The PDK used here is IHP SG13G2 with a modified .lib file: the timing, capacitance and power values were changed, while the .lef, .gds and wire RC files are unchanged. All results below are for the modified .lib, and differ from what the original PDK gives.

--- config.mk ---
export PLATFORM = ihp-sg13g2
export DESIGN_NAME = dds_sweep_ctrl
export DESIGN_NICKNAME = d
export VERILOG_FILES = /design/src/rtl/dds_sweep_ctrl.sv
export SDC_FILE = /design/constraint.sdc
export NUM_CORES = 1
export LEC_CHECK = 0
export ABC_AREA = 1
export BUFFER_PORTS_ARGS = -buffer_cell sg13g2_buf_2
export CAP_MARGIN = 0
export CORE_MARGIN = 25
export CORE_UTILIZATION = 55
export CTS_CLUSTER_SIZE = 5
export DETAILED_ROUTE_END_ITERATION = 16
export LIB_FILES = /design/modified/sg13g2_stdcell_typ_1p20V_25C.lib
export PLACE_DENSITY = 0.78
export SYNTH_ARGS = -nofsm -noshare
export SYNTH_HDL_FRONTEND = slang
export SYNTH_SLANG_ARGS = --single-unit
export TNS_END_PERCENT = 1
--- constraint.sdc ---
create_clock -name clk -period 10.5 [get_ports clk]
set_clock_uncertainty 0.1 [all_clocks]
set_input_delay 3.15 -clock clk [delete_from_list [all_inputs] [get_ports clk]]
set_output_delay 3.15 -clock clk [all_outputs]
set_load 0.05 [all_outputs]
--- src/rtl/dds_sweep_ctrl.sv ---
// Linear frequency-sweep scheduler that drives K (frequency word) and P (phase offset) into the DDS core.
// Define DDS_SWEEP_BIDIR_EN to add cfg_bidir and up/down (triangle) sweeping.
module dds_sweep_ctrl #(
  parameter int KW      = 32,
  parameter int PW      = 11,
  parameter int DWELL_W = 16
) (
  input  logic               clk,
  input  logic               rst,
  input  logic               cfg_valid,
  output logic               cfg_ready,
  input  logic [KW-1:0]      cfg_k_start,
  input  logic [KW-1:0]      cfg_k_stop,
  input  logic [KW-1:0]      cfg_k_step,
  input  logic [DWELL_W-1:0] cfg_dwell,
  input  logic [PW-1:0]      cfg_p,
  input  logic               cfg_loop,
`ifdef DDS_SWEEP_BIDIR_EN
  input  logic               cfg_bidir,
`endif
  input  logic               start,
  input  logic               abort,
  output logic [KW-1:0]      K,
  output logic [PW-1:0]      P,
  output logic               k_upd,
  output logic               busy,
  output logic               done
);

  typedef enum logic [1:0] {IDLE, DWELL, STEP} state_t;

  state_t             state;
  logic [KW-1:0]      k_start_s, k_stop_s, k_step_s;
  logic [DWELL_W-1:0] dwell_s, cnt;
  logic [PW-1:0]      p_s;
  logic               loop_s;
  logic               hs;

  logic [KW-1:0]      step_eff;
  logic [KW:0]        up_sum;
  logic [KW-1:0]      up_next;
  logic               at_top;
  logic [KW-1:0]      k_next;
  logic               finish;

  // When start coincides with a config handshake, the freshly accepted values seed the sweep.
  logic [KW-1:0]      st_k;
  logic [PW-1:0]      st_p;
  logic [DWELL_W-1:0] st_d;

`ifdef DDS_SWEEP_BIDIR_EN
  logic               bidir_s, dir_dn, dir_next, at_bot;
  logic [KW:0]        dn_diff;
  logic [KW-1:0]      dn_next;
`endif

  assign cfg_ready = (state == IDLE);
  assign busy      = (state != IDLE);
  assign hs        = cfg_valid & cfg_ready;

  assign st_k = hs ? cfg_k_start : k_start_s;
  assign st_p = hs ? cfg_p       : p_s;
  assign st_d = hs ? cfg_dwell   : dwell_s;

  // Zero step would stall the sweep; the KW+1-bit sum clamps instead of wrapping.
  assign step_eff = (k_step_s == '0) ? KW'(1) : k_step_s;
  assign up_sum   = {1'b0, K} + {1'b0, step_eff};
  assign up_next  = (up_sum > {1'b0, k_stop_s}) ? k_stop_s : up_sum[KW-1:0];
  assign at_top   = (K >= k_stop_s);

`ifdef DDS_SWEEP_BIDIR_EN
  assign dn_diff = {1'b0, K} - {1'b0, step_eff};
  assign dn_next = (dn_diff[KW] || (dn_diff[KW-1:0] < k_start_s)) ? k_start_s : dn_diff[KW-1:0];
  assign at_bot  = (K <= k_start_s);
`endif

  always_comb begin
    k_next = up_next;
    finish = 1'b0;
`ifdef DDS_SWEEP_BIDIR_EN
    dir_next = dir_dn;
    if (bidir_s) begin
      if (!dir_dn) begin
        if (at_top) begin
          if (!at_bot) begin
            dir_next = 1'b1;
            k_next   = dn_next;
          end else if (loop_s) begin
            k_next = k_start_s;
          end else begin
            finish = 1'b1;
          end
        end
      end else if (at_bot) begin
        if (loop_s) begin
          dir_next = 1'b0;
          k_next   = up_next;
        end else begin
          finish = 1'b1;
        end
      end else begin
        k_next = dn_next;
      end
    end else if (at_top) begin
      if (loop_s) k_next = k_start_s;
      else        finish = 1'b1;
    end
`else
    if (at_top) begin
      if (loop_s) k_next = k_start_s;
      else        finish = 1'b1;
    end
`endif
  end

  always_ff @(posedge clk or posedge rst) begin
    if (rst) begin
      state     <= IDLE;
      K         <= '0;
      P         <= '0;
      k_upd     <= 1'b0;
      done      <= 1'b0;
      cnt       <= '0;
      k_start_s <= '0;
      k_stop_s  <= '0;
      k_step_s  <= '0;
      dwell_s   <= '0;
      p_s       <= '0;
      loop_s    <= 1'b0;
`ifdef DDS_SWEEP_BIDIR_EN
      bidir_s   <= 1'b0;
      dir_dn    <= 1'b0;
`endif
    end else begin
      k_upd <= 1'b0;
      done  <= 1'b0;
      if (hs) begin
        k_start_s <= cfg_k_start;
        k_stop_s  <= cfg_k_stop;
        k_step_s  <= cfg_k_step;
        dwell_s   <= cfg_dwell;
        p_s       <= cfg_p;
        loop_s    <= cfg_loop;
`ifdef DDS_SWEEP_BIDIR_EN
        bidir_s   <= cfg_bidir;
`endif
      end
      if (state == IDLE) begin
        if (start && !abort) begin
          K     <= st_k;
          P     <= st_p;
          cnt   <= st_d;
          k_upd <= 1'b1;
          state <= DWELL;
`ifdef DDS_SWEEP_BIDIR_EN
          dir_dn <= 1'b0;
`endif
        end
      end else if (abort) begin
        state <= IDLE;
      end else begin
        case (state)
          DWELL: begin
            if (cnt == '0) state <= STEP;
            else           cnt   <= cnt - DWELL_W'(1);
          end
          STEP: begin
            if (finish) begin
              state <= IDLE;
              done  <= 1'b1;
            end else begin
              K     <= k_next;
              k_upd <= 1'b1;
              cnt   <= dwell_s;
              state <= DWELL;
`ifdef DDS_SWEEP_BIDIR_EN
              dir_dn <= dir_next;
`endif
            end
          end
          default: state <= IDLE;
        endcase
      end
    end
  end

endmodule

--- ihp-sg13g2_excerpts/config.mk ---
# Some lines of ihp-sg13g2/config.mk
# A value set with ?= is a default, which the design's own settings replace.
export DONT_USE_CELLS += \
sg13g2_lgcp_1 \
sg13g2_sighold \
sg13g2_slgcp_1 \
sg13g2_dfrbp_2
export IO_PLACER_V ?= Metal2
export IO_PLACER_H ?= Metal3
export CORE_MARGIN ?= 17.5
export PLACE_DENSITY ?= 0.65
export MIN_ROUTING_LAYER    ?= Metal2
export MAX_ROUTING_LAYER    ?= Metal5
--- ihp-sg13g2_excerpts/tech.lef ---
# Some lines of ihp-sg13g2/lef/sg13g2_tech.lef
LAYER Metal2
  TYPE ROUTING ;
  DIRECTION VERTICAL ;
  PITCH 0.48 ;
  WIDTH 0.20 ;
END Metal2
LAYER Metal3
  TYPE ROUTING ;
  DIRECTION HORIZONTAL ;
  PITCH 0.42 ;
  WIDTH 0.20 ;
END Metal3
LAYER Metal4
  TYPE ROUTING ;
  DIRECTION VERTICAL ;
  PITCH 0.48 ;
  WIDTH 0.20 ;
END Metal4
LAYER Metal5
  TYPE ROUTING ;
  DIRECTION HORIZONTAL ;
  PITCH 0.42 ;
  WIDTH 0.20 ;
END Metal5
# Some lines of ihp-sg13g2/lef/sg13g2_stdcell.lef
SITE CoreSite
  CLASS CORE ;
  SIZE 0.48 BY 3.78 ;
END CoreSite
--- ihp-sg13g2_excerpts/setRC.tcl ---
# Some lines of ihp-sg13g2/setRC.tcl
# kohm/um and pF/um, for estimates until the routed wires are extracted.
set_layer_rc -layer Metal2 -resistance 2.53519E-03 -capacitance 1.69121E-04
set_layer_rc -layer Metal3 -resistance 1.54329E-03 -capacitance 1.82832E-04
set_layer_rc -layer Metal4 -resistance 6.31424E-04 -capacitance 1.66454E-04
set_layer_rc -layer Metal5 -resistance 6.84051E-04 -capacitance 8.57431E-05
set_wire_rc -signal -resistance 2.07259E-03 -capacitance 1.73072E-04
set_wire_rc -clock -resistance 2.48603E-03 -capacitance 1.44812E-04
--- ihp-sg13g2_excerpts/modified/cells.lib ---
/* modified .lib (not the original values) */
/* Excerpt of the modified library that the flow read. Cells: for some kinds of gate, the type with
   the most total area after synthesis of the first run. Some cells of the worst setup path after
   synthesis of the first run are included. Delay tables are given for some arcs of that path, cut
   to the rows and columns near its slews and loads. Where several tables fit an arc's edges, the
   slowest sets its delay; tables that set no delay on this path are left out. Further tables are
   examples, with their first few index points only. Other cells, attributes and tables are omitted.
   */
/* /design/modified/sg13g2_stdcell_typ_1p20V_25C.lib (modified) */
library (sg13g2_stdcell_typ_1p20V_25C) {
  delay_model : table_lookup;
  capacitive_load_unit (1,pf);
  leakage_power_unit : "1pW";
  time_unit : "1ns";
  voltage_unit : "1V";
  nom_voltage : 1.2;
  power_lut_template (POWER_7x7ds1) {
    variable_1 : input_transition_time;
    variable_2 : total_output_net_capacitance;
  }
  lu_table_template (TIMING_DELAY_7x7ds1) {
    variable_1 : input_net_transition;
    variable_2 : total_output_net_capacitance;
  }
  power_lut_template (passive_POWER_7x1ds1) {
    variable_1 : input_transition_time;
  }
  cell (sg13g2_a21oi_1) {
    area : 9.072;
    cell_leakage_power : 104.174;
    pin (Y) {
      direction : "output";
      function : "!((A1*A2)+B1)";
      timing () {
        related_pin : "A1";
        timing_sense : negative_unate;
        timing_type : combinational;
        cell_rise (TIMING_DELAY_7x7ds1) {
          index_1 ("0.0186, 0.0966");
          index_2 ("0.001, 0.0234, 0.039");
          values ( \
            "0.0300225, 0.11437, 0.171991", \
            "0.0464946, 0.135144, 0.193036" \
          );
        }
      }
      internal_power () {
        related_pin : "B1";
        rise_power (POWER_7x7ds1) {
          index_1 ("0.0186, 0.0966, 0.174");
          index_2 ("0.001, 0.0234, 0.039");
          values ( \
            "0.0025355, 0.00304138, 0.00299471", \
            "0.00246829, 0.00276001, 0.00281431", \
            "0.0026424, 0.00267346, 0.00274074" \
          );
        }
      }
    }
    pin (A1) {
      direction : "input";
      capacitance : 0.00220016;
    }
    pin (A2) {
      direction : "input";
      capacitance : 0.00222613;
    }
    pin (B1) {
      direction : "input";
      capacitance : 0.00210115;
    }
  }
  cell (sg13g2_and3_1) {
    area : 12.7008;
    cell_leakage_power : 164.261;
    pin (X) {
      direction : "output";
      function : "(A*B*C)";
      timing () {
        related_pin : "A";
        timing_sense : positive_unate;
        timing_type : combinational;
        cell_rise (TIMING_DELAY_7x7ds1) {
          index_1 ("0.0186, 0.0966");
          index_2 ("0.001, 0.0234, 0.039");
          values ( \
            "0.0746173, 0.137372, 0.173861", \
            "0.101011, 0.164189, 0.200917" \
          );
        }
      }
    }
    pin (A) {
      direction : "input";
      capacitance : 0.00240893;
    }
    pin (B) {
      direction : "input";
      capacitance : 0.00238869;
    }
    pin (C) {
      direction : "input";
      capacitance : 0.00239636;
    }
  }
  cell (sg13g2_buf_1) {
    area : 7.2576;
    pin (X) {
      direction : "output";
      function : "A";
      timing () {
        related_pin : "A";
        timing_sense : positive_unate;
        timing_type : combinational;
        cell_rise (TIMING_DELAY_7x7ds1) {
          index_1 ("0.0186, 0.0966, 0.174, 0.3294");
          index_2 ("0.001, 0.0234, 0.039, 0.0648");
          values ( \
            "0.0422458, 0.0980178, 0.135057, 0.196196", \
            "0.0705282, 0.126844, 0.163944, 0.224986", \
            "0.0882198, 0.145162, 0.182192, 0.243337", \
            "0.112972, 0.172298, 0.209258, 0.270127" \
          );
        }
      }
    }
    pin (A) {
      direction : "input";
      capacitance : 0.00248973;
    }
  }
  cell (sg13g2_buf_8) {
    area : 23.5872;
    cell_leakage_power : 685.763;
    pin (X) {
      direction : "output";
      function : "A";
    }
    pin (A) {
      direction : "input";
      capacitance : 0.00942236;
    }
  }
  cell (sg13g2_dfrbpq_1) {
    area : 48.9888;
    cell_leakage_power : 597.304;
    pin (Q) {
      direction : "output";
      function : "IQ";
      timing () {
        related_pin : "CLK";
        timing_sense : non_unate;
        timing_type : rising_edge;
        cell_rise (TIMING_DELAY_7x7ds1) {
          index_1 ("0.0186, 0.0966");
          index_2 ("0.001, 0.0234, 0.039");
          values ( \
            "0.104729, 0.148443, 0.177464", \
            "0.129902, 0.174, 0.2031" \
          );
        }
      }
    }
    pin (CLK) {
      direction : "input";
      capacitance : 0.00282507;
      internal_power () {
        rise_power (passive_POWER_7x1ds1) {
          index_1 ("0.0186, 0.0966");
          values ( \
            "0.0100526, 0.00970106" \
          );
        }
      }
    }
    pin (D) {
      direction : "input";
      capacitance : 0.00144801;
    }
    pin (RESET_B) {
      direction : "input";
      capacitance : 0.00518839;
    }
    ff (IQ,IQN) {
      clear : "RESET_B'";
      clocked_on : "CLK";
      next_state : "D";
    }
  }
  cell (sg13g2_inv_1) {
    area : 5.4432;
    cell_leakage_power : 55.4428;
    pin (Y) {
      direction : "output";
      function : "!(A)";
      timing () {
        related_pin : "A";
        timing_sense : negative_unate;
        timing_type : combinational;
        cell_rise (TIMING_DELAY_7x7ds1) {
          index_1 ("0.0186, 0.0966, 0.174");
          index_2 ("0.001, 0.0234, 0.039");
          values ( \
            "0.0156292, 0.0645216, 0.0973841", \
            "0.0302734, 0.096808, 0.13098", \
            "0.0375891, 0.122383, 0.16054" \
          );
        }
      }
    }
    pin (A) {
      direction : "input";
      capacitance : 0.00252336;
    }
  }
  cell (sg13g2_mux2_1) {
    area : 18.144;
    cell_leakage_power : 283.29;
    pin (X) {
      direction : "output";
      function : "(!S*A0)+(S*A1)";
    }
    pin (A0) {
      direction : "input";
      capacitance : 0.00286397;
    }
    pin (A1) {
      direction : "input";
      capacitance : 0.00297115;
    }
    pin (S) {
      direction : "input";
      capacitance : 0.00520182;
    }
  }
  cell (sg13g2_mux2_2) {
    area : 19.9584;
    pin (X) {
      direction : "output";
      function : "(!S*A0)+(S*A1)";
      timing () {
        related_pin : "S";
        timing_sense : negative_unate;
        timing_type : combinational;
        when : "(A0 * !A1)";
        cell_fall (TIMING_DELAY_7x7ds1) {
          index_1 ("0.0186, 0.0966, 0.174");
          index_2 ("0.001, 0.0468");
          values ( \
            "0.151962, 0.226626", \
            "0.183651, 0.258555", \
            "0.203893, 0.278612" \
          );
        }
      }
    }
    pin (A0) {
      direction : "input";
      capacitance : 0.00285524;
    }
    pin (A1) {
      direction : "input";
      capacitance : 0.00296153;
    }
    pin (S) {
      direction : "input";
      capacitance : 0.00519345;
    }
  }
  cell (sg13g2_nand2_1) {
    area : 7.2576;
    cell_leakage_power : 45.4975;
    pin (Y) {
      direction : "output";
      function : "!(A*B)";
      timing () {
        related_pin : "B";
        timing_sense : negative_unate;
        timing_type : combinational;
        cell_rise (TIMING_DELAY_7x7ds1) {
          index_1 ("0.0186, 0.0966");
          index_2 ("0.001, 0.0234, 0.039");
          values ( \
            "0.0188002, 0.0640683, 0.0948106", \
            "0.037088, 0.0947658, 0.126389" \
          );
        }
      }
    }
    pin (A) {
      direction : "input";
      capacitance : 0.00282821;
    }
    pin (B) {
      direction : "input";
      capacitance : 0.00291856;
    }
  }
  cell (sg13g2_nor2_1) {
    area : 7.2576;
    cell_leakage_power : 55.5587;
    pin (Y) {
      direction : "output";
      function : "!(A+B)";
      timing () {
        related_pin : "A";
        timing_sense : negative_unate;
        timing_type : combinational;
        cell_rise (TIMING_DELAY_7x7ds1) {
          index_1 ("0.0186, 0.0966, 0.174");
          index_2 ("0.001, 0.0234, 0.039");
          values ( \
            "0.0281051, 0.115854, 0.176006", \
            "0.0439591, 0.136707, 0.197061", \
            "0.0525736, 0.154901, 0.216025" \
          );
        }
      }
      internal_power () {
        related_pin : "B";
        rise_power (POWER_7x7ds1) {
          index_1 ("0.0186, 0.0966, 0.174");
          index_2 ("0.001, 0.0234, 0.039");
          values ( \
            "0.00176056, 0.00208986, 0.00209184", \
            "0.00169482, 0.00189022, 0.00191822", \
            "0.00181627, 0.00187279, 0.0018878" \
          );
        }
      }
    }
    pin (A) {
      direction : "input";
      capacitance : 0.00215888;
    }
    pin (B) {
      direction : "input";
      capacitance : 0.00207253;
    }
  }
  cell (sg13g2_o21ai_1) {
    area : 9.072;
    cell_leakage_power : 84.8488;
    pin (Y) {
      direction : "output";
      function : "!((A1+A2)*B1)";
      timing () {
        related_pin : "A1";
        timing_sense : negative_unate;
        timing_type : combinational;
        cell_rise (TIMING_DELAY_7x7ds1) {
          index_1 ("0.0186, 0.0966");
          index_2 ("0.001, 0.0234");
          values ( \
            "0.051468, 0.172193", \
            "0.0734182, 0.197145" \
          );
        }
      }
    }
    pin (A1) {
      direction : "input";
      capacitance : 0.00276467;
    }
    pin (A2) {
      direction : "input";
      capacitance : 0.00273929;
    }
    pin (B1) {
      direction : "input";
      capacitance : 0.0026319;
    }
  }
  cell (sg13g2_or2_1) {
    area : 9.072;
    cell_leakage_power : 135.576;
    pin (X) {
      direction : "output";
      function : "(A+B)";
      timing () {
        related_pin : "A";
        timing_sense : positive_unate;
        timing_type : combinational;
        cell_rise (TIMING_DELAY_7x7ds1) {
          index_1 ("0.0186, 0.0966");
          index_2 ("0.001, 0.0234, 0.039");
          values ( \
            "0.055803, 0.121118, 0.164116", \
            "0.0925951, 0.158428, 0.201479" \
          );
        }
      }
    }
    pin (A) {
      direction : "input";
      capacitance : 0.00222187;
    }
    pin (B) {
      direction : "input";
      capacitance : 0.00206741;
    }
  }
  cell (sg13g2_xnor2_1) {
    area : 14.5152;
    cell_leakage_power : 159.709;
    pin (Y) {
      direction : "output";
      function : "!(A^B)";
      timing () {
        related_pin : "A";
        timing_sense : non_unate;
        timing_type : combinational;
        cell_rise (TIMING_DELAY_7x7ds1) {
          index_1 ("0.0186, 0.0966");
          index_2 ("0.001, 0.0234");
          values ( \
            "0.0549401, 0.188279", \
            "0.0827572, 0.220769" \
          );
        }
      }
    }
    pin (A) {
      direction : "input";
      capacitance : 0.00483474;
    }
    pin (B) {
      direction : "input";
      capacitance : 0.00437595;
    }
  }
}
(results with the modified .lib)
Use of the excerpt's cells after synthesis of the first run:

Cells by type
* dfrbpq_1: number 187, area of all instances 9160.9 sq um
* nor2_1: number 299, area of all instances 2170.0 sq um
* a21oi_1: number 195, area of all instances 1769.0 sq um
* inv_1: number 232, area of all instances 1262.8 sq um
* nand2_1: number 116, area of all instances 841.9 sq um
* buf_8: number 19, area of all instances 448.2 sq um
* mux2_1: number 17, area of all instances 308.4 sq um
* o21ai_1: number 31, area of all instances 281.2 sq um
* buf_1: number 35, area of all instances 254.0 sq um
* xnor2_1: number 16, area of all instances 232.2 sq um
* mux2_2: number 9, area of all instances 179.6 sq um
* and3_1: number 2, area of all instances 25.4 sq um
* or2_1: number 1, area of all instances 9.1 sq um
* types not in the excerpt (23): number 579, area of all instances 6750.4 sq um
* all cells: number 1738, area of all instances 23693.2 sq um

Cell delays on the worst setup path before layout of the first run:

No wires, ideal clock.

* path type: in2reg
* input arrival: 3.1500 ns

Arcs
* nand2_1: pins B -> Y, edge in and out fall -> rise, input slew 0.0000 ns, fanout 1, load 0.0025 pF, cell delay 0.0173 ns
* buf_1: pins A -> X, edge in and out rise -> rise, input slew 0.0376 ns, fanout 6, load 0.0151 pF, cell delay 0.0844 ns
* buf_1: pins A -> X, edge in and out rise -> rise, input slew 0.0605 ns, fanout 10, load 0.0443 pF, cell delay 0.1632 ns
* buf_1: pins A -> X, edge in and out rise -> rise, input slew 0.1599 ns, fanout 10, load 0.0247 pF, cell delay 0.1449 ns
* buf_1: pins A -> X, edge in and out rise -> rise, input slew 0.0933 ns, fanout 10, load 0.0435 pF, cell delay 0.1733 ns
* mux2_2: pins S -> X, edge in and out rise -> fall, input slew 0.1571 ns, fanout 1, load 0.0015 pF, cell delay 0.2002 ns

* data arrival time: 3.9333 ns
* data required time: 10.3180 ns
* path slack: 6.3847 ns

(results with the modified .lib)
==> flow_summary.toml, run 1 <==
[detailed_routing]
avgViaCountPerCell = 5.81
firstDrtPassIters = 5
via_count = 11700
totalWireLength_um = 49600
antenna_left = 0
drc = 0
wl_per_cell_um = 24.6
drt_iter0_drc = 694

[die]
initial_utilization_pct = 56.1
num_io_pins = 176
row_count = 54
core_area_sq_um = 42200
die_x_um = 258
die_h_um = 258
nWellTaps = 0
die_area_sq_um = 66300

[sta]
worst_pin_slew_ns = 0.267
setup_viol = 0
hold_violations = 0
drv_slew = 0
timing.hold.ws_ns = 0.0891
max_slew_margin_pct = 89.3
finalSetupTns_ns = 0
rsz0062_at_grt = "no"
period_needed_ns = 4.63
fmax_mhz = 216
drv_fanout = 1
period_share_pct = 44.1

[synth]
yosysSeqAreaShare_pct = 38.7
yosys.area_share.simple_pct = 31.9
synth_comb_area_leader = "simple AND/OR/NAND/NOR gates"
synth.avg_cell_area_sq_um = 13.6
syn_area_sq_um = 23700
yosysWarnings = 1
synth_top_flop_cell = "dfrbpq_1"
syn_inst = 1738
synth_xor_area_share_pct = 1.04
syn_nets = 1867
synth_top_cell_by_area = "dfrbpq_1"
synth_compound_area_share_pct = 14.7
synth_cell_types = 36
synth.mux.area_fraction_pct = 2.06
synth_top_area_share_pct = 38.7
synth.area.top_cells = "dfrbpq_1 (39%), nor2_1 (9.2%), nor2b_2 (7.8%), a21oi_1 (7.5%), inv_1 (5.3%)"
synth-seq-cells = 187

[placed_design]
dpl-instance-area_sq_um = 25000
portBuffers = 175
hpwl_um = 40100
place_congestion = 0.517

[setup_path]
path_max_fanout = 8
required_ns = 10.61
critPathKind = "in -> async"
end_kind = "asynchronous set/reset pin"
critPathArrivalTime_ns = 4.74
startpoint_type = "input pin"

[cts]
cts.sinks = 187
clkTransAtPathRegs_ns = 0.02
clockBufferDepth = 3
hold_buffers = 0
cts_tree = "built"
clk_latency_ns = 0.32
post_cts_resized = 0
cts-root-buf = "buf_8"
htree_levels = 5
numCtsBuffers = 49
postCtsSetupBuffers = 0

[global_routing]
antenna_found_initial = 0
grt.overflow.total = 0
grt_pass1_wl_um = 77500
grt_use_total_pct = 9.87
grt_max_degree = 17
grt_pass1_vias = 11900

[job]
drv_cap = 0

[cells_and_area]
insertedDiodeCount = 0
finalCoreUtilization_pct = 62.9
areaGrowthSynthToFinish_pct = 12.1
final_common_cell = "nor2_1"
most-common-layout-cells = "nor2_1 (299), inv_1 (232), a21oi_1 (195)"
layout.nets = 2143
drive_gt1_share_pct = 29.9
n_fill_cell = 2233
stdcell_area_sq_um = 26600

[pwr]
vdd_ir_drop_max_uv = 4520
power.leakage_nw = 1300
power_density_nw_per_um2 = 137

[outcome]
status = "complete, but fails checks"
violations = "fanout limit"

[hold_path]
hold_class = "reg -> reg"
## per-layer routing
metal   wire, um  up-vias  GRT usage [%]
Metal1         -     6134              -
Metal2     25900     5297           24.5
Metal5         9        -              0
Metal4      1910        2          0.402
Metal3     21800      283           15.5
## worst paths after layout
path                       slack, ns  endpoint          from  cells past startpoint
setup / recovery                5.87     K[24]           rst                      9
hold / removal                  0.09      P[5]          P[5]                      2
setup reg to reg                7.66     K[13]  k_step_s[22]                     46
hold reg to reg                 0.09      P[5]          P[5]                      2
max in group clk                6.13      busy      state[0]                      4
min in group asynchronous       2.99      P[1]           rst                      2
## where the power goes
| part | internal [mW] | switching [mW] | total (mW) |
|---|---|---|---|
| logic | 0.666 | 0.925 | 1.59 |
| registers | 1.12 | 0.116 | 1.24 |
| clock network | 0.558 | 0.241 | 0.800 |
| total | 2.35 | 1.28 | 3.63 |
## flip-flops by register name, summed over array words and instances (netlist names)
name       cells
k_start_s     32
loop_s         1
K             32
k_upd          1
cnt           16
state          2
done           1
k_step_s      32
k_stop_s      32
dwell_s       16
p_s           11
P             11
## cells in the mapped netlist, types with 2 or more instances
| cell type | count |
|---|---|
| a22oi_1 | 27 |
| a21oi_2 | 38 |
| inv_2 | 54 |
| nand2_2 | 44 |
| nor3_1 | 30 |
| nor2b_2 | 145 |
| nor2_2 | 68 |
| dfrbpq_1 | 187 |
| nor4_1 | 8 |
| buf_16 | 8 |
| inv_1 | 232 |
| mux2_1 | 17 |
| buf_2 | 2 |
| nor3_2 | 13 |
| nand2_1 | 116 |
| buf_1 | 35 |
| a21oi_1 | 195 |
| nor2_1 | 299 |
| buf_8 | 19 |
| xnor2_1 | 16 |
| nand3_1 | 10 |
| nor2b_1 | 70 |
| and3_1 | 2 |
| nand4_1 | 3 |
| o21ai_1 | 31 |
| mux2_2 | 9 |
| inv_4 | 2 |
| a221oi_1 | 12 |
| nand2b_1 | 8 |
| a21o_1 | 32 |
## worst max-delay path, cell delays in order
cell and delay [ns]:
buf_2 0.05, inv_1 0.12, buf_1 0.21, buf_1 0.20
buf_1 0.20, buf_1 0.21, buf_1 0.21, buf_1 0.20
buf_1 0.20
## through the flow
stage / power [mW] / setup WS, ns / cells
final: 3.63 / 5.87 / 2017
after global routing: 3.85 / 5.76 / 2017
after CTS: 3.63 / 5.85 / 2017
after detailed placement: 2.82 / 5.52 / 1963
after global placement: 2.77 / 5.58 / 1963
after floorplan: 2.64 / 4.78 / 1738
## cell type report
type / instances / area, sq um / area share [%]
Multi-Input combinational cell: 1198 / 11800 / 44.3
Sequential cell: 187 / 9160 / 34.5
Timing Repair Buffer: 290 / 2420 / 9.12
Inverter: 288 / 1680 / 6.31
Clock buffer: 54 / 1550 / 5.83
## cells by family after synthesis
family,count (synthesis)
simple gates,820
buf+inv,353
flops,187
compound gates,335
mux,26
xor+xnor,17
Note: power is estimated with default switching activity, not from simulation.
==> inputs of run 2 (changes only) <==
--- a/config.mk
+++ b/config.mk
@@ -5,7 +5,7 @@
 export SDC_FILE = /design/constraint.sdc
 export NUM_CORES = 1
 export LEC_CHECK = 0
-export ABC_AREA = 1
+export ABC_AREA = 0
 export BUFFER_PORTS_ARGS = -buffer_cell sg13g2_buf_2
 export CAP_MARGIN = 0
 export CORE_MARGIN = 25
==> constraint.sdc (replaced) <==
create_clock -name clk -period 4.55 [get_ports clk]
set_clock_uncertainty 0.1 [all_clocks]
set_input_delay 1.365 -clock clk [delete_from_list [all_inputs] [get_ports clk]]
set_output_delay 1.365 -clock clk [all_outputs]
set_load 0.05 [all_outputs]
(results with the modified .lib)
==> run 2 against run 1 <==
Against the previous run:
- the flow still finishes with violations (fanout limit)
- wire length up 3.3%
- die area down 4.2%
- first-iteration DRC count up 15%
- global-route usage up 0.42 points
- count of clock-buffer cells in the layout unchanged
- sequential power up 120%
- via count down 4.1%
- synthesized area down 5.2%
- hold slack worse by 0.0037 ns
- critical path type is now reg -> reg
==> flow_summary.toml, run 2 <==
[outcome]
status = "complete, but fails checks"
violations = "fanout limit"

[die]
die_area_sq_um = 63500
num_io_pins = 176
die_h_um = 252
nWellTaps = 0
core_area_sq_um = 40400
row_count = 53
initial_utilization_pct = 55.6
die_x_um = 252

[sta]
timing.hold.ws_ns = 0.0854
fmax_mhz = 327
period_needed_ns = 3.06
worst_pin_slew_ns = 0.370
drv_fanout = 1
finalSetupTns_ns = 0
max_slew_margin_pct = 85.2
period_share_pct = 67.3
rsz0062_at_grt = "no"
hold_violations = 0
setup_viol = 0
drv_slew = 0

[pwr]
clkPwrFrac_pct = 26.2
combPwrFrac_pct = 35.5
power.leakage_nw = 1300
p_int_mw = 4.81
switching_power_mw = 2.15
power_density_nw_per_um2 = 276
p_sw_share_pct = 30.9
pwr-share-seq_pct = 38.3
vdd_ir_drop_max_uv = 4420

[synth]
syn_nets = 1547
synth_top_area_share_pct = 40.8
synth.area.top_cells = "dfrbpq_1 (41%), mux2_1 (14%), o21ai_1 (5.6%), xnor2_1 (4.5%), a221oi_1 (3.6%)"
syn_inst = 1418
synth_top_cell_by_area = "dfrbpq_1"
yosysMostFrequentCell = "dfrbpq_1"
synth_cell_types = 35
yosysWarnings = 1
synth-seq-cells = 187
yosys-top-cells-count = "dfrbpq_1 (187), mux2_1 (171), o21ai_1 (139), nor2_1 (105), inv_1 (102)"
synth_top_flop_cell = "dfrbpq_1"
yosysSeqAreaShare_pct = 40.8
syn_area_sq_um = 22500
synth.avg_cell_area_sq_um = 15.8

[cells_and_area]
final_common_cell = "dfrbpq_1"
insertedDiodeCount = 0
finalCoreUtilization_pct = 62.4
drive_gt1_share_pct = 14.3
layout.nets = 1767
n_fill_cell = 2028
stdcell_area_sq_um = 25200
areaGrowthSynthToFinish_pct = 12.3
most-common-layout-cells = "dfrbpq_1 (187), buf_2 (180), mux2_1 (171)"

[cts]
clkTransAtPathRegs_ns = 0.03
hold_buffers = 0
cts-root-buf = "buf_8"
cts.sinks = 187
numCtsBuffers = 49
post_cts_resized = 0
postCtsSetupBuffers = 0
cts_tree = "built"
clockBufferDepth = 3
htree_levels = 5
clk_latency_ns = 0.32

[setup_path]
crit_slowest_cell = "buf_1"
end_kind = "flop"
crit_top_cell = "a221oi_1"
path_buf_inv = 2
slowest_delay_ns = 0.25
critPathArrivalTime_ns = 3.20
critical-path-top-delay-family = "simple AND/OR/NAND/NOR gates"
path_max_fanout = 8
critPathKind = "reg -> reg"
crit_chain = "nor4_1 -> and4_1 -> nand2_1 -> a221oi_1 -> or2_2 -> nor4_1 -> a221oi_1 -> xnor2_1 -> nand4_1 -> or4_1 -> a21o_1 -> a221oi_1 -> o21ai_1 -> a221oi_1 -> buf_1 -> buf_1 -> mux2_1 -> a221oi_1"
required_ns = 4.69
startpoint_type = "flop"

[hold_path]
hold_class = "reg -> reg"

[detailed_routing]
avgViaCountPerCell = 6.85
totalWireLength_um = 51200
drc = 0
via_count = 11200
antenna_left = 0
drt_iter0_drc = 796
wl_per_cell_um = 31.2
firstDrtPassIters = 5

[job]
drv_cap = 0

[global_routing]
grt_pass1_vias = 11200
grt_pass1_wl_um = 77500
grt_use_total_pct = 10.3
grt_max_degree = 17
grt.overflow.total = 0
antenna_found_initial = 0

[placed_design]
dpl-instance-area_sq_um = 23700
place_congestion = 0.527
portBuffers = 175
hpwl_um = 41400
## run 2: cell count changes after synthesis, moves of 108 or more
cell	before	now
nor2b_2	145	0
nor2_1	299	105
a21oi_1	195	73
inv_1	232	102
o21ai_1	31	139
mux2_1	17	171
## run 2: power by group through the flow
stage | clock, mW | combinational, mW | sequential, mW
floorplan | 0 | 1.93 | 2.74
global placement | 0 | 2.37 | 2.67
detailed placement | 0 | 2.41 | 2.68
CTS | 1.84 | 2.43 | 2.67
global route | 1.91 | 2.68 | 2.71
finish | 1.83 | 2.47 | 2.67
## run 2: cell families (layout without fill, tap and decap cells)
logic type,count (synthesis),after routing,synth area share [%]
mux,171,171,13.8
compound gates,308,308,14.3
buf+inv,208,431,7.38
flops,187,187,40.8
xor+xnor,94,94,6.07
simple gates,450,450,17.6
## run 2: layout make-up
class / instances / area (sq um) / share of cell area, %
inverters: 102 / 555 / 2.20
flip-flops and latches: 187 / 9160 / 36.3
repair buffers: 275 / 2310 / 9.17
clock buffers: 54 / 1550 / 6.14
multi-input cells: 1023 / 11600 / 46.2
## run 2: metal layers
layer	vias up	share of wire, %	routed length (um)	GRT usage [%]
Metal4	11	5.9	3030	0.561
Metal5	-	0.15	76	0
Metal1	5511	-	-	-
Metal2	5267	50	25800	25.3
Metal3	445	44	22400	16.2
## run 2: worst paths after layout
path / from / end / slack, ns / cells past startpoint
worst max-delay path: k_step_s[24] / K[9] / 1.49 / 18
worst min-delay path: cnt[4] / cnt[4] / 0.09 / 2
worst max register to register: k_step_s[24] / K[9] / 1.49 / 18
worst min register to register: cnt[4] / cnt[4] / 0.09 / 2
max in group asynchronous: rst / k_stop_s[11] / 2.23 / 7
min in group asynchronous: rst / dwell_s[10] / 1.30 / 3
## run 2: worst min-delay path, stage by stage (launching register included)
cell and delay, ns:
dfrbpq_1 0.12, a21oi_1 0.03, a21oi_1 0.02
## run 2: through the flow
stage / worst slack, ns / std cells / total power [mW]
after floorplan: 0.615 / 1418 / 4.66
after global placement: 1.73 / 1587 / 5.03
after detailed placement: 1.58 / 1587 / 5.09
after CTS: 1.55 / 1641 / 6.93
after global routing: 1.27 / 1641 / 7.29
final: 1.49 / 1641 / 6.97
==> inputs of run 3 (changes only) <==
==> constraint.sdc (replaced) <==
create_clock -name clk -period 2.9 [get_ports clk]
set_clock_uncertainty 0.1 [all_clocks]
set_input_delay 0.87 -clock clk [delete_from_list [all_inputs] [get_ports clk]]
set_output_delay 0.87 -clock clk [all_outputs]
set_load 0.05 [all_outputs]
(results with the modified .lib)
==> run 3 against run 2 <==
Against the previous run:
- the run still ends with fanout limit unresolved
- first-iteration DRC count increased by 1.6%
- core utilization increased by 0.27 points
- largest cell class unchanged
- sequential power increased by 57%
- clock power increased by 57%
- fmax increased by 14%
- register-to-register slack got worse by 1.3 ns
- largest power group unchanged
- wire length increased by 0.10%
==> flow_summary.toml, run 3 (synthesis results as in run 2) <==
[outcome]
status = "complete, but fails checks"
violations = "fanout limit"

[cts]
clkTransAtPathRegs_ns = 0.02
cts_tree = "built"
htree_levels = 5
numCtsBuffers = 49
clk_latency_ns = 0.32
hold_buffers = 0
cts-root-buf = "buf_8"
clockBufferDepth = 3
cts.sinks = 187

[cells_and_area]
areaGrowthSynthToFinish_pct = 12.8
seqCellArea_sq_um = 9160
most-common-layout-cells = "dfrbpq_1 (187), buf_2 (186), mux2_1 (171)"
finalCoreUtilization_pct = 62.7
n_fill_cell = 2027
multiInputGateArea_sq_um = 11600
layout.nets = 1780
drive_gt1_share_pct = 14.6
final_common_cell = "dfrbpq_1"
insertedDiodeCount = 0

[die]
initial_utilization_pct = 55.6
die_x_um = 252
die_h_um = 252
die_area_sq_um = 63500
nWellTaps = 0
core_area_sq_um = 40400
num_io_pins = 176
row_count = 53

[sta]
fmax_mhz = 374
timing.hold.ws_ns = 0.0833
period_needed_ns = 2.67
hold_violations = 0
setup_ws_ns = 0.227
drv_slew = 0
worst_pin_slew_ns = 0.304
drv_fanout = 1
setup_viol = 0
finalSetupTns_ns = 0
max_slew_margin_pct = 87.9
period_share_pct = 92.2
rsz0062_at_grt = "no"

[detailed_routing]
via_count = 11200
drt_iter0_drc = 809
antenna_left = 0
totalWireLength_um = 51300
firstDrtPassIters = 4
wl_per_cell_um = 31.0
drc = 0
avgViaCountPerCell = 6.78

[global_routing]
antenna_found_initial = 0
grt_pass1_wl_um = 78100
grt_busiest_layer = "Metal2"
grt.overflow.total = 0
grt_max_degree = 17
metal2_usage_pct = 25.6
grt_use_total_pct = 10.3
grt_use_metal3_pct = 16.3
gr-usage-metal4_pct = 0.454
grt_pass1_vias = 11200

[pwr]
vdd_ir_drop_max_uv = 7300
power_density_nw_per_um2 = 432
power.leakage_nw = 1290
p_total_mw = 10.9

[setup_path]
required_ns = 3.03
critPathArrivalTime_ns = 2.81
critPathKind = "reg -> reg"
r2r-start = "k_step_s[11]"
path_max_fanout = 8
cp-startpoint = "k_step_s[11]"
startpoint_type = "flop"
end_kind = "flop"

[placed_design]
hpwl_um = 41400
place_ws_ns = 0.176
place_congestion = 0.526
portBuffers = 175

[job]
drv_cap = 0

[hold_path]
hold_class = "reg -> reg"
hold_start = "state[1]"
## run 3: changes by cell type in the layout (fill, tap and decap cells not counted), sizes merged
cell  delta
buf     +13
## run 3: path summary, 6_finish.rpt
path / endpoint / slack [ns] / depth (start not counted)
min in group asynchronous: K[19] / 0.76 / 3
max in group asynchronous: k_stop_s[19] / 1.40 / 5
worst max register to register: K[8] / 0.23 / 19
worst min register to register: state[1] / 0.08 / 1
worst max-delay path: K[8] / 0.23 / 19
worst min-delay path: state[1] / 0.08 / 1
## run 3: worst max-delay path, cell delays in order (launching register included)
cell and delay, ns:
dfrbpq_1 0.15, buf_1 0.12, xnor2_1 0.17, nor4_2 0.08
nand2b_1 0.05, nor2_1 0.03, a221oi_1 0.26, a21o_1 0.14
a21oi_1 0.04, o21ai_1 0.11, xnor2_1 0.13, nand3b_1 0.11
or4_1 0.22, a221oi_1 0.06, o21ai_1 0.06, a221oi_1 0.13
buf_2 0.17, buf_1 0.18, mux2_1 0.18, a221oi_1 0.09
## run 3: cell type report
cell class	instances	share of cell area, %
clock buffers	54	6.12
inverters	102	2.20
multi-input cells	1023	46.0
flip-flops and latches	187	36.2
repair buffers	288	9.55
## run 3: per-stage QoR
stage               cells  area [sq um]
floorplan            1418         22500
global placement     1597         23800
detailed placement   1597         23800
CTS                  1651         25300
global route         1654         25300
finish               1654         25300
## run 3: what timing repair did
| item | CTS | global route |
|---|---|---|
| setup buffers | 0 | 3 |
| gates resized for setup | 0 | 0 |
| hold endpoints to repair | 0 | 0 |
| endpoints found under the setup margin | 0 | 14 |
## run 3: routing by layer
layer	up-vias	wire (um)
Metal5	-	50
Metal4	4	2760
Metal3	427	22600
Metal2	5239	25800
Metal1	5548	-
## run 3: report_power, final
part | switching (mW) | total, mW | internal (mW)
logic | 2.13 | 3.89 | 1.76
registers | 0.392 | 4.18 | 3.79
clock network | 0.852 | 2.87 | 2.02
total | 3.37 | 10.9 | 7.57
